### config.mk
export PLATFORM = asap7
export DESIGN_NAME = trend_detector
export DESIGN_NICKNAME = d
export VERILOG_FILES = /design/src/rtl/trend_detector.sv
export SDC_FILE = /design/constraint.sdc
export NUM_CORES = 1
export LEC_CHECK = 0
export ABC_AREA = 1
export BUFFER_PORTS_ARGS = -buffer_cell BUFx2_ASAP7_75t_R
export CORE_ASPECT_RATIO = 0.8
export CORE_MARGIN = 1
export CORE_UTILIZATION = 43
export CORNER = TC
export DETAILED_ROUTE_END_ITERATION = 12
export GPL_TIMING_DRIVEN = 0
export HOLD_SLACK_MARGIN = 2.0
export PLACE_DENSITY = 0.68
export RECOVER_POWER = 50
export SKIP_CTS_REPAIR_TIMING = 1
export SYNTH_ARGS = -nofsm -noshare
export SYNTH_HDL_FRONTEND = slang
export SYNTH_SLANG_ARGS = --single-unit
export TNS_END_PERCENT = 1
### constraint.sdc
# times in ps, capacitances in fF
create_clock -name clk -period 1135 [get_ports clk]
set_clock_uncertainty 15 [all_clocks]
set_input_delay 227 -clock clk [delete_from_list [all_inputs] [get_ports clk]]
set_output_delay 227 -clock clk [all_outputs]
set_load 3 [all_outputs]
### src/rtl/trend_detector.sv
// trend_detector: classifies a signed temperature derivative stream as
// STABLE / RISING / FALLING. Entry uses th_up, and release uses the smaller
// of th_dn and th_up. Every transition needs a run of consecutive
// qualifying samples.
// Optional feature macro: TREND_DETECTOR_PEAK_EN (peak |dT_in| tracking).
//
// state     | meaning
// ----------+--------------------------------------------------------
// S_IDLE    | after reset/init; waiting for the first valid sample
// S_STABLE  | derivative within thresholds
// S_RISING  | sustained positive derivative at or above th_up
// S_FALLING | sustained negative derivative at or below -th_up
module trend_detector (
  input  logic              clk,
  input  logic              rst,
  input  logic signed [7:0] dT_in,
  input  logic              dt_valid,
  input  logic              init,
  input  logic [7:0]        th_up,
  input  logic [7:0]        th_dn,
  input  logic [7:0]        persist,
  output logic [1:0]        trend,
  output logic              trend_change,
  output logic              trend_valid,
  output logic [7:0]        dT_peak
);

  typedef enum logic [1:0] {S_IDLE, S_STABLE, S_RISING, S_FALLING} state_t;
  typedef enum logic [1:0] {C_NONE, C_RISE, C_FALL, C_STAB} cand_t;

  state_t state_q, state_d;
  cand_t  cand_q, cand_d, cand_now;
  logic [7:0] cnt_q, cnt_d, cnt_inc;
  logic       fire;

  // 9-bit signed compare operands, so thresholds 128..255 stay meaningful
  logic signed [8:0] d9, up9, nup9, rel9, nrel9;
  logic [7:0]        rel8, pe8;

  assign d9    = {dT_in[7], dT_in};
  assign up9   = {1'b0, th_up};
  assign nup9  = -up9;
  assign rel8  = (th_dn < th_up) ? th_dn : th_up;
  assign rel9  = {1'b0, rel8};
  assign nrel9 = -rel9;
  assign pe8   = (persist == 8'd0) ? 8'd1 : persist;

  function automatic state_t cand_to_state(input cand_t c);
    case (c)
      C_RISE:  cand_to_state = S_RISING;
      C_FALL:  cand_to_state = S_FALLING;
      default: cand_to_state = S_STABLE;
    endcase
  endfunction

  function automatic logic [1:0] enc_trend(input state_t s);
    case (s)
      S_RISING:  enc_trend = 2'b01;
      S_FALLING: enc_trend = 2'b10;
      default:   enc_trend = 2'b00;
    endcase
  endfunction

  // candidate transition implied by the current sample in the current state
  always_comb begin
    cand_now = C_NONE;
    case (state_q)
      S_STABLE: begin
        if (d9 >= up9)       cand_now = C_RISE;
        else if (d9 <= nup9) cand_now = C_FALL;
      end
      S_RISING: begin
        if (d9 <= nup9)      cand_now = C_FALL;
        else if (d9 < rel9)  cand_now = C_STAB;
      end
      S_FALLING: begin
        if (d9 >= up9)       cand_now = C_RISE;
        else if (d9 > nrel9) cand_now = C_STAB;
      end
      default: cand_now = C_NONE;
    endcase
  end

  // next state, persistence counter and candidate register
  always_comb begin
    state_d = state_q;
    cand_d  = cand_q;
    cnt_d   = cnt_q;
    fire    = 1'b0;
    // cand_q is never C_NONE when it matters, so a NONE sample cannot match it
    if (cand_now == cand_q)
      cnt_inc = (cnt_q == 8'hFF) ? cnt_q : cnt_q + 8'd1;
    else
      cnt_inc = 8'd1;

    if (init) begin
      state_d = S_IDLE;
      cand_d  = C_NONE;
      cnt_d   = 8'd0;
    end else if (dt_valid) begin
      if (state_q == S_IDLE) begin
        state_d = S_STABLE;
      end else if (cand_now == C_NONE) begin
        cnt_d = 8'd0;
      end else if (cnt_inc >= pe8) begin
        // >= so that lowering persist mid-run fires on the next matching sample
        fire    = 1'b1;
        state_d = cand_to_state(cand_now);
        cand_d  = C_NONE;
        cnt_d   = 8'd0;
      end else begin
        cand_d = cand_now;
        cnt_d  = cnt_inc;
      end
    end
  end

  // state, counter and candidate registers
  always_ff @(posedge clk) begin
    if (rst) begin
      state_q <= S_IDLE;
      cand_q  <= C_NONE;
      cnt_q   <= 8'd0;
    end else begin
      state_q <= state_d;
      cand_q  <= cand_d;
      cnt_q   <= cnt_d;
    end
  end

  // registered outputs derived from the next state
  always_ff @(posedge clk) begin
    if (rst) begin
      trend        <= 2'b00;
      trend_change <= 1'b0;
      trend_valid  <= 1'b0;
    end else begin
      trend        <= enc_trend(state_d);
      trend_change <= fire;
      trend_valid  <= (state_d != S_IDLE);
    end
  end

`ifdef TREND_DETECTOR_PEAK_EN
  logic [7:0] raw_d, abs_d;

  assign raw_d = dT_in;
  // |-128| does not fit in Q7.0, so it saturates to 127
  assign abs_d = raw_d[7] ? ((raw_d == 8'h80) ? 8'h7F : (~raw_d + 8'd1)) : raw_d;

  // peak |dT_in| since the last trend change, reloaded on the transition sample
  always_ff @(posedge clk) begin
    if (rst || init) begin
      dT_peak <= 8'd0;
    end else if (dt_valid && state_q != S_IDLE) begin
      if (fire)                dT_peak <= abs_d;
      else if (abs_d > dT_peak) dT_peak <= abs_d;
    end
  end
`else
  assign dT_peak = 8'd0;
`endif

endmodule

=== Word level (Yosys, flattened, before mapping) ===
Cells that the tools add are included.

* Bits in registers: 16
* Input port bits: 36
* Output and inout port bits: 12
* Word-level logic and storage cells: 57

* Add/subtract/negate cells: 3
* $lt $le $gt $ge: 6
* Eq/ne operators: 9
* Multiplexer cells: 22
* Bitwise operators: 3
* Reductions and logical operators: 8

{| class="wikitable"
|+ Operators by type and width
! kind !! number
|-
| 8-bit two-way mux || 6
|-
| 2-bit two-way mux || 12
|-
| 8-bit negation with 9-bit output || 2
|-
| 2-bit == test, second input constant || 5
|-
| 8-bit by 9-bit >= comparator with 1-bit output || 1
|-
| 8-bit by 9-bit > comparator with 1-bit output || 1
|-
| 8-bit by 9-bit less-or-equal comparator with 1-bit output || 1
|-
| 8-bit by 9-bit less-than comparator with 1-bit output || 1
|-
| 8-bit by 1-bit adder with 8-bit output, second input constant || 1
|-
| 8-bit == test, second input constant || 1
|-
| 8-bit >= comparator || 1
|-
| 8-bit zero test || 1
|-
| 8-bit less-than comparator || 1
|-
| 2-bit one-hot mux with 2 select lines || 2
|-
| 2-bit one-hot mux with 3 select lines || 1
|-
| 5-bit OR reduction || 1
|-
| 2-bit by 1-bit == test with 1-bit output, second input constant || 2
|-
| 2-bit zero test || 2
|-
| 1-bit inverter || 3
|-
| 3-bit AND reduction || 1
|-
| 2-bit == test || 1
|-
| 2-bit AND reduction || 1
|-
| 2-bit nonzero test || 1
|-
| 2-bit OR reduction || 1
|-
| 1-bit two-way mux || 1
|}

=== Longest topological paths before layout ===
Gate-level depths: netlist of the first run.

* Depth after elaboration: 17
* Depth in mapped cells: 30

=== Worst setup path after synthesis of the first run ===
Ideal clock, no wire load.

* Path kind: in2reg
* Start point: input port th_up[2]
* End point: register trend[0]
* Library setup time: 20.0 ps
* Arrival: 904.5 ps
* Required time: 1,100.0 ps
* Path slack: 195.5 ps
* Stages: 29
* Buffers on the path: 1
* Cells stage by stage: BUFx3 > XNOR2x1 > NAND2x1 > OAI21x1 > NAND2x2 > NAND2x2 > NAND2x2 > OAI21x1 > NOR2x2 > NAND2x2 > NAND2x2 > AOI21x1 > NOR2x2 > NAND2x2 > NOR2x1 > AOI21x1 > AOI21x1 > AOI21x1 > XOR2x2 > NAND2x2 > NOR2x2 > XOR2x2 > NAND2x1 > NOR2x2 > AOI21x1 > OAI21x1 > OAI21x1 > INVx2 > NOR2x2

* Longest elaborated chain between the ends: 17

{| class="wikitable"
|+ RTL lines
! element !! line !! source
|-
| start: declaration || 19 || <nowiki>input logic [7:0] th_up,</nowiki>
|-
| 8-bit less-than comparator || 43 || <nowiki>assign rel8 = (th_dn < th_up) ? th_dn : th_up;</nowiki>
|-
| 8-bit two-way mux || 43 ||
|-
| 8-bit negation with 9-bit output || 45 || <nowiki>assign nrel9 = -rel9;</nowiki>
|-
| 8-bit by 9-bit > comparator with 1-bit output || 78 || <nowiki>else if (d9 > nrel9) cand_now = C_STAB;</nowiki>
|-
| 2-bit two-way mux || 78 ||
|-
| 2-bit two-way mux || 77 || <nowiki>if (d9 >= up9) cand_now = C_RISE;</nowiki>
|-
| 2-bit one-hot mux with 3 select lines (*) || 67 || <nowiki>case (state_q)</nowiki>
|-
| 2-bit == test || 91 || <nowiki>if (cand_now == cand_q)</nowiki>
|-
| 8-bit two-way mux || 91 ||
|-
| 8-bit >= comparator || 105 || <nowiki>end else if (cnt_inc >= pe8) begin</nowiki>
|-
| 2-bit two-way mux || 105 ||
|-
| 2-bit two-way mux (*) || 103 || <nowiki>end else if (cand_now == C_NONE) begin</nowiki>
|-
| 2-bit two-way mux (*) || 101 || <nowiki>if (state_q == S_IDLE) begin</nowiki>
|-
| 2-bit two-way mux (*) || 100 || <nowiki>end else if (dt_valid) begin</nowiki>
|-
| 2-bit two-way mux (*) || 96 || <nowiki>if (init) begin</nowiki>
|-
| 2-bit == test || 57 || <nowiki>case (s)</nowiki>
|-
| 2-bit one-hot mux with 2 select lines (*) || 57 ||
|-
| end signal: assignment || 138 || <nowiki>trend <= enc_trend(state_d);</nowiki>
|-
| end: declaration || 22 || <nowiki>output logic [1:0] trend,</nowiki>
|}

Every way passes the cells marked *; elsewhere a longest branch is shown, timed or not.
A chain may end at the register's enable or synchronous reset.

=== Worst setup path after layout of the first run ===
* Start point: input port th_dn[5]
* End point: register trend[0]

* Longest elaborated chain between the ends: 17

{| class="wikitable"
|+ RTL lines
! element !! line !! source
|-
| start: declaration || 20 || <nowiki>input logic [7:0] th_dn,</nowiki>
|-
| 8-bit less-than comparator || 43 ||
|-
| 8-bit two-way mux (*) || 43 ||
|-
| 8-bit negation with 9-bit output || 45 ||
|-
| 8-bit by 9-bit > comparator with 1-bit output || 78 ||
|-
| 2-bit two-way mux || 78 ||
|-
| 2-bit two-way mux || 77 ||
|-
| 2-bit one-hot mux with 3 select lines (*) || 67 ||
|-
| 2-bit == test || 91 ||
|-
| 8-bit two-way mux || 91 ||
|-
| 8-bit >= comparator || 105 ||
|-
| 2-bit two-way mux || 105 ||
|-
| 2-bit two-way mux (*) || 103 ||
|-
| 2-bit two-way mux (*) || 101 ||
|-
| 2-bit two-way mux (*) || 100 ||
|-
| 2-bit two-way mux (*) || 96 ||
|-
| 2-bit == test || 57 ||
|-
| 2-bit one-hot mux with 2 select lines (*) || 57 ||
|}

Marks and branches as above.

==> results.toml, run 1 <==
[outcome]
status = "complete, no violations"

[clock_tree]
clock-sinks = 16
htree_levels = 1
cts.path.max_buffers = 2
cts_buffers = 3
clk_pin_slew_ps = 19
tritoncts = "built"
clk_latency_ps = 50
root_buffer = "BUFx4"

[yosys]
synth_compound_area_share_pct = 30.5
synth_seq_cells = 16
ys_top_cells_by_area = "NOR2x1, DFFHQNx1, AOI21x1"
synthXorXnorAreaFrac_pct = 9.72
syn_inst = 430
ys_types = 35
synth_fa_ha_area_share_pct = 0
netlist_area_um2 = 46.7
avgSynthCellArea_um2 = 0.109
synth_comb_area_leader = "simple AND/OR/NAND/NOR gates"
synth_top_area_share_pct = 11.6
synth_simple_gate_area_share_pct = 41.1
ys_warn_count = 1
synth.largest_area_cell = "NOR2x1"
synth_seq_area_share_pct = 10.0

[place]
dpl.hpwl_um = 721
dp.cells = 538
portBuffers = 33
gp_routability_congestion = 0.535

[critical_path]
crit_arrival_ps = 1037
critPathMaxFanout = 10
critPathKind = "in2reg"
cp.required_ps = 1159
critPathCaptureType = "register"
start_kind = "input pin"
cpPeakStageDelay_ps = 66
slowest_stage = "NAND2x1"

[global_route]
first_global_vias = 3246
grt_pass1_wl_um = 1380
grt_overflow = 0
grt_start_max_net_pins = 11
grt_use_total_pct = 6.70

[finish]
layout_common_cells = "NOR2x1, INVx1, NAND2x1"
final_common_cell = "NOR2x1"
final_core_util_pct = 48.2
antenna_cells = 0
syn_to_final_growth_pct = 10.2
drive_above_1_share_pct = 27.7
final_nets = 511
post_layout_nonfiller_instances = 541

[timing]
layout_min_cycle_time_ps = 1014
finalSetupViolCount = 0
rsz0062_at_grt = "false"
tightest_slew_ps = 112
fin_tns_setup_ps = 0
slew_headroom_pct = 65.1
hold_violations = 0
max_freq_ghz = 0.987
slew_viol_final = 0
period_share_pct = 89.3

[drt]
wirelength_um = 805
wire_per_inst_um = 1.49
drc_errors = 0
vias = 3404
via_per_inst = 6.29
drt_first_iter_violations = 66
drtAntennaViolNets = 0
drtPass1Iterations = 3

[die]
fp.coreArea_um2 = 107
die_y_um = 11.3
die_w_um = 13.6
die-area_um2 = 154
io_pins = 48
rows = 34
start_util_pct = 43.8

[pwr]
powerDensity_mw_per_mm2 = 1360
ir_worst_vdd_mv = 0.342
p_leak_nw = 40.2

[run]
maxCapViolCount = 0

[min_path]
hp-class = "reg2reg"
[path summary, 6_finish.rpt]
path                          start                     end  slack, ps  cells after the start
max                        th_dn[5]     trend[0]$_SDFF_PP0_        121                     30
min          cand_q[1]$_SDFFE_PP0P_  cand_q[1]$_SDFFE_PP0P_         59                      3
max reg2reg   state_q[0]$_SDFF_PP0_     trend[0]$_SDFF_PP0_        578                     18
min reg2reg  cand_q[1]$_SDFFE_PP0P_  cand_q[1]$_SDFFE_PP0P_         59                      3
[kinds of logic (layout without fill, tap and decap cells)]
kind of cell | count (synthesis) | count (layout)
buffers and inverters | 77 | 113
other | 1 | 8
AND/OR/NAND/NOR | 187 | 187
flip-flops | 16 | 16
AO/OA/AOI/OAI | 121 | 121
XOR/XNOR | 28 | 28
[where the power goes]
group	internal [mW]	total, mW	switching [mW]	leakage, nW
logic	0.0162	0.0432	0.0269	36.4
clock network	0.00480	0.00995	0.00515	0.358
registers	0.0168	0.0169	0.0000954	3.51
total	0.0378	0.0700	0.0322	40.2
[routing by layer]
layer / global-route usage (%) / wire [um] / part of all wire [%] / vias to the layer above
M3: 13.5 / 380 / 47 / 124
M6: 0 / 0 / 0 / 0
M7: 0 / 0 / 0 / -
M1: - / - / - / 1467
M2: 16.1 / 342 / 42 / 1788
M5: 1.23 / 21 / 2.6 / 0
M4: 1.55 / 61 / 7.6 / 25
[critical path: cells and delay by family]
kind	cells	cell delay, ps
AOI/OAI and AO/OA	10	266
xor gates and xnor gates	2	80
buffers and inverters	4	90
and+or+nand+nor	14	362
[registers in the layout (all words and copies together), names as in the netlist]
name and flops:
cand_q 2, cnt_q 8, state_q 2, trend 2, trend_change 1, trend_valid 1
[cell type report]
class	count	area, um2
fillers	602	55.2
multi-input cells	336	37.7
flip-flops and latches	16	4.67
inverters	63	2.86
repair buffers	33	2.41
well taps	68	1.98
plain buffers	14	1.14
tie cells	8	0.350
clock buffers	3	0.306
[stage by stage]
stage | total power, mW | hold WS [ps] | instance area (um2) | setup WS [ps]
2_1_floorplan | 0.0552 | 55.8 | 47.0 | 196
3_3_place_gp | 0.0609 | 57.7 | 51.4 | 131
3_5_place_dp | 0.0613 | 58.8 | 51.4 | 123
4_1_cts | 0.0708 | 59.3 | 51.7 | 182
5_1_grt | 0.0730 | 63.2 | 51.4 | 77.6
6_report | 0.0700 | 59.1 | 51.4 | 121
[cells in the mapped netlist]
cell type	count
NOR2x2	9
BUFx6f	1
OA211x2	5
NOR3x2	1
NAND3x1	12
AO22x1	4
BUFx3	3
OR3x1	5
AO221x1	1
AOI21x1	39
AND2x2	16
XNOR2x2	4
AO21x1	15
NAND2x2	14
NOR2x1	62
AO21x2	1
AOI211x1	8
AND3x1	11
NOR3x1	2
BUFx2	10
XNOR2x1	3
NAND2x1	49
XOR2x2	21
OA21x2	9
INVx4	2
OR2x2	1
OAI21x1	34
TIELOx1	1
INVx2	1
OAI22x1	1
OR4x1	4
NAND3x2	1
INVx1	60
DFFHQNx1	16
AOI22x1	4
Note: power is estimated with default switching activity, not from simulation.
==> run 2: changes to the inputs <==
--- a/config.mk
+++ b/config.mk
@@ -6,7 +6,7 @@
 export NUM_CORES = 1
 export LEC_CHECK = 0
 export ABC_AREA = 1
-export BUFFER_PORTS_ARGS = -buffer_cell BUFx2_ASAP7_75t_R
+export BUFFER_PORTS_ARGS = -buffer_cell BUFx3_ASAP7_75t_R
 export CORE_ASPECT_RATIO = 0.8
 export CORE_MARGIN = 1
 export CORE_UTILIZATION = 43
==> results.toml, run 2 (same netlist as run 1, synthesis figures left out) <==
[die]
io_pins = 48
die_w_um = 13.6
fp.coreArea_um2 = 107
start_util_pct = 43.8
die-area_um2 = 154
rows = 34
die_y_um = 11.3

[drt]
via_per_inst = 6.19
drtAntennaViolNets = 0
drt_first_iter_violations = 38
drc_errors = 0
m2_length_um = 348
wl_m3_um = 376
wirelength_um = 798
m4WireLength_um = 50
wire_per_inst_um = 1.48
vias = 3350
top_layer_used = "M5"
drtPass1Iterations = 2

[global_route]
grt_pass1_wl_um = 1380
first_global_vias = 3237
grt_start_max_net_pins = 11
grt_use_total_pct = 6.70
grt_overflow = 0

[finish]
layout_common_cells = "NOR2x1, INVx1, NAND2x1"
antenna_cells = 0
regMostFlops = "cnt_q"
syn_to_final_growth_pct = 11.0
final_common_cell = "NOR2x1"
drive_above_1_share_pct = 27.5
seq_area_um2 = 4.67
largest_reg_flops = 8
final_nets = 511
fillers = 576
multi_input_area_um2 = 37.7

[critical_path]
cp.required_ps = 1158
crit_arrival_ps = 1030
cp.buffers_inverters = 4
cp_common_cell = "AOI21x1"
critPathKind = "in2reg"
cp_top_family = "simple AND/OR/NAND/NOR gates"
cpPeakStageDelay_ps = 65
start_kind = "input pin"
slowest_stage = "NAND2x1"
critPathCaptureType = "register"
critPathMaxFanout = 10

[clock_tree]
cts_buffers = 3
tritoncts = "built"
clk_latency_ps = 50
cts.path.max_buffers = 2
clk_pin_slew_ps = 18
root_buffer = "BUFx4"
htree_levels = 1
clock-sinks = 16

[pwr]
p_leak_nw = 41.1
powerDensity_mw_per_mm2 = 1360
ir_worst_vdd_mv = 0.322

[place]
gp_routability_congestion = 0.542
portBuffers = 33
dpl.hpwl_um = 719

[timing]
slew_headroom_pct = 63.9
max_freq_ghz = 0.993
slew_viol_final = 0
hold-worst-slack_ps = 59.3
tightest_slew_ps = 116
hold_violations = 0
layout_min_cycle_time_ps = 1007
rsz0062_at_grt = "false"
period_share_pct = 88.7
finalSetupViolCount = 0
fin_tns_setup_ps = 0

[outcome]
status = "complete, no violations"

[min_path]
hp-class = "reg2reg"

[run]
maxCapViolCount = 0
-- run 2: cell type report --
class | count | area share (%)
plain buffers | 14 | 2.20
clock buffers | 3 | 0.591
inverters | 63 | 5.52
multi-input cells | 336 | 72.7
flip-flops and latches | 16 | 9.01
well taps | 68 | 3.83
tie cells | 8 | 0.676
repair buffers | 33 | 5.46
-- run 2: per-stage QoR --
stage	setup slack (ps)	instances	power [mW]	instance area, um2	util, %
after global routing	76.5	541	0.0735	51.8	48.6
after global placement	134	538	0.0615	51.8	48.6
after floorplan	196	437	0.0552	47.0	-
final	128	541	0.0705	51.8	48.6
after detailed placement	130	538	0.0619	51.8	48.6
after CTS	188	541	0.0713	52.1	48.9
-- run 2: report_power, final --
part / switching (mW) / internal (mW)
combinational: 0.0268 / 0.0169
clock: 0.00503 / 0.00480
sequential: 0.0000979 / 0.0168
-- run 2: final timing paths --
path	startpoint	end	slack, ps	depth (start not counted)
hold / removal	cand_q[1]$_SDFFE_PP0P_	cand_q[1]$_SDFFE_PP0P_	59	3
setup / recovery	th_dn[3]	trend[0]$_SDFF_PP0_	128	29
hold reg to reg	cand_q[1]$_SDFFE_PP0P_	cand_q[1]$_SDFFE_PP0P_	59	3
setup reg to reg	state_q[0]$_SDFF_PP0_	trend[0]$_SDFF_PP0_	595	18
-- run 2: worst register-to-register path: cells and delay by family (launching register included) --
family          cells  stage delay, ps
compound gates      6             158
simple gates        7             139
xor+xnor            2              82
buf+inv             3              67
flops               1              68
-- run 2: per-layer routing --
metal,vias up,track usage [%]
M4,27,1.42
M3,116,13.4
M7,-,0
M5,0,1.23
M1,1468,-
M2,1739,16.4
M6,0,0
==> run 3: changes to the inputs <==
--- a/config.mk
+++ b/config.mk
@@ -7,14 +7,15 @@
 export LEC_CHECK = 0
 export ABC_AREA = 1
 export BUFFER_PORTS_ARGS = -buffer_cell BUFx3_ASAP7_75t_R
+export CAP_MARGIN = 5
 export CORE_ASPECT_RATIO = 0.8
 export CORE_MARGIN = 1
-export CORE_UTILIZATION = 43
+export CORE_UTILIZATION = 28
 export CORNER = TC
 export DETAILED_ROUTE_END_ITERATION = 12
 export GPL_TIMING_DRIVEN = 0
 export HOLD_SLACK_MARGIN = 2.0
-export PLACE_DENSITY = 0.68
+export PLACE_DENSITY = 0.51
 export RECOVER_POWER = 50
 export SKIP_CTS_REPAIR_TIMING = 1
 export SYNTH_ARGS = -nofsm -noshare
==> results.toml, run 3 (same netlist as run 1, synthesis figures left out) <==
[outcome]
status = "complete, no violations"

[finish]
antenna_cells = 0
fillers = 837
final_common_cell = "NOR2x1"
final_nets = 511
layout_common_cells = "NOR2x1, INVx1, NAND2x1"
drive_above_1_share_pct = 27.8
largest_reg_flops = 8
final_core_util_pct = 32.2
regMostFlops = "cnt_q"
syn_to_final_growth_pct = 12.4

[critical_path]
critPathKind = "in2reg"
cp.required_ps = 1159
timing.rr.end = "trend[0]$_SDFF_PP0_"
slowest_stage = "NAND2x1"
crit_end = "trend[0]$_SDFF_PP0_"
critPathCaptureType = "register"
critPathMaxFanout = 10
crit_arrival_ps = 1036
start_kind = "input pin"
r2r_setup_slack_ps = 577
cp_common_cell = "AOI21x1"
reg2reg_from = "state_q[0]$_SDFF_PP0_"
crit_start = "th_up[7]"
cpPeakStageDelay_ps = 65
reg2regPathDepth = 18

[clock_tree]
clk_pin_slew_ps = 19
clk_latency_ps = 50
cts_buffers = 3
root_buffer = "BUFx4"
htree_levels = 1
tritoncts = "built"
cts.path.max_buffers = 2
clock-sinks = 16

[drt]
drc_errors = 0
vias = 3408
wirelength_um = 867
via_per_inst = 6.11
drt_first_iter_violations = 69
drtPass1Iterations = 3
wire_per_inst_um = 1.55
drtAntennaViolNets = 0

[pwr]
ir_worst_vdd_mv = 0.553
p_comb_share_pct = 60.5
p_leak_nw = 41.3
switchingPower_mw = 0.0324
sw_frac_of_total_pct = 44.7
powerDensity_mw_per_mm2 = 1380
internal-power_mw = 0.0400
pwr-share-clk_pct = 16.2
p_seq_share_pct = 23.3

[min_path]
hp-class = "reg2reg"

[timing]
max_freq_ghz = 0.989
fin_tns_setup_ps = 0
tightest_slew_ps = 113
layout_min_cycle_time_ps = 1012
finalSetupViolCount = 0
period_share_pct = 89.1
hold_violations = 0
rsz0062_at_grt = "false"
slew_viol_final = 0
slew_headroom_pct = 64.7

[global_route]
first_global_vias = 3311
grt_use_total_pct = 4.93
grt_start_max_net_pins = 11
grt_overflow = 0
grt_pass1_wl_um = 1470

[die]
die-area_um2 = 223
rows = 42
io_pins = 48
fp.coreArea_um2 = 163
die_w_um = 16.4
die_y_um = 13.5
start_util_pct = 28.6

[place]
portBuffers = 33
gp_routability_congestion = 0.558
dpl.hpwl_um = 780

[run]
maxCapViolCount = 0
-- run 3: final cells by class --
class	count	area, um2	area share, %
Tie cell	8	0.350	0.667
Timing Repair Buffer	33	2.83	5.39
Tap cell	84	2.45	4.67
Buffer	14	1.14	2.17
Multi-Input combinational cell	336	37.7	71.9
Sequential cell	16	4.67	8.90
Inverter	63	2.86	5.45
Clock buffer	4	0.423	0.806
-- run 3: power by group through the flow --
stage	Sequential, mW	Clock (mW)	Combinational (mW)
4_1_cts	0.0168	0.0121	0.0447
2_1_floorplan	0.0175	0	0.0377
3_3_place_gp	0.0175	0	0.0444
3_5_place_dp	0.0175	0	0.0446
6_report	0.0169	0.0117	0.0438
5_1_grt	0.0168	0.0126	0.0463
-- run 3: critical path: cells and delay by family --
kind | cells | cell delay (ps)
AND/OR/NAND/NOR | 14 | 361
AO/OA/AOI/OAI | 9 | 253
XOR/XNOR | 3 | 115
buffers and inverters | 3 | 68
-- run 3: layer usage --
| layer | vias to the layer above | track usage [%] | wire length, um |
|---|---|---|---|
| M5 | 0 | 0.864 | 26 |
| M6 | 0 | 0 | 0 |
| M4 | 22 | 1.38 | 54 |
| M1 | 1471 | - | - |
| M2 | 1803 | 12.3 | 390 |
| M7 | - | 0 | 0 |
| M3 | 112 | 9.37 | 396 |
-- run 3: through the flow --
step	std cells	area [um2]	hold slack (ps)	total power, mW	setup slack (ps)
3_3_place_gp	554	52.3	57.7	0.0619	127
4_1_cts	558	52.7	59.2	0.0736	185
5_1_grt	558	52.4	63.8	0.0757	78.1
3_5_place_dp	554	52.3	58.6	0.0621	126
2_1_floorplan	437	47.0	55.8	0.0552	196
6_report	558	52.4	59.8	0.0724	123
-- run 3: how the worst min path moves through the flow --
stage | startpoint | to | slack [ps] | cells past startpoint
2_1_floorplan | cand_q[1]$_SDFFE_PP0P_ | cand_q[1]$_SDFFE_PP0P_ | 56 | 3
3_3_place_gp | cand_q[1]$_SDFFE_PP0P_ | cand_q[1]$_SDFFE_PP0P_ | 58 | 3
3_5_place_dp | cand_q[1]$_SDFFE_PP0P_ | cand_q[1]$_SDFFE_PP0P_ | 59 | 3
4_1_cts | cand_q[1]$_SDFFE_PP0P_ | cand_q[1]$_SDFFE_PP0P_ | 59 | 3
5_1_grt | cand_q[1]$_SDFFE_PP0P_ | cand_q[1]$_SDFFE_PP0P_ | 64 | 3
6_report | cand_q[1]$_SDFFE_PP0P_ | cand_q[1]$_SDFFE_PP0P_ | 60 | 3
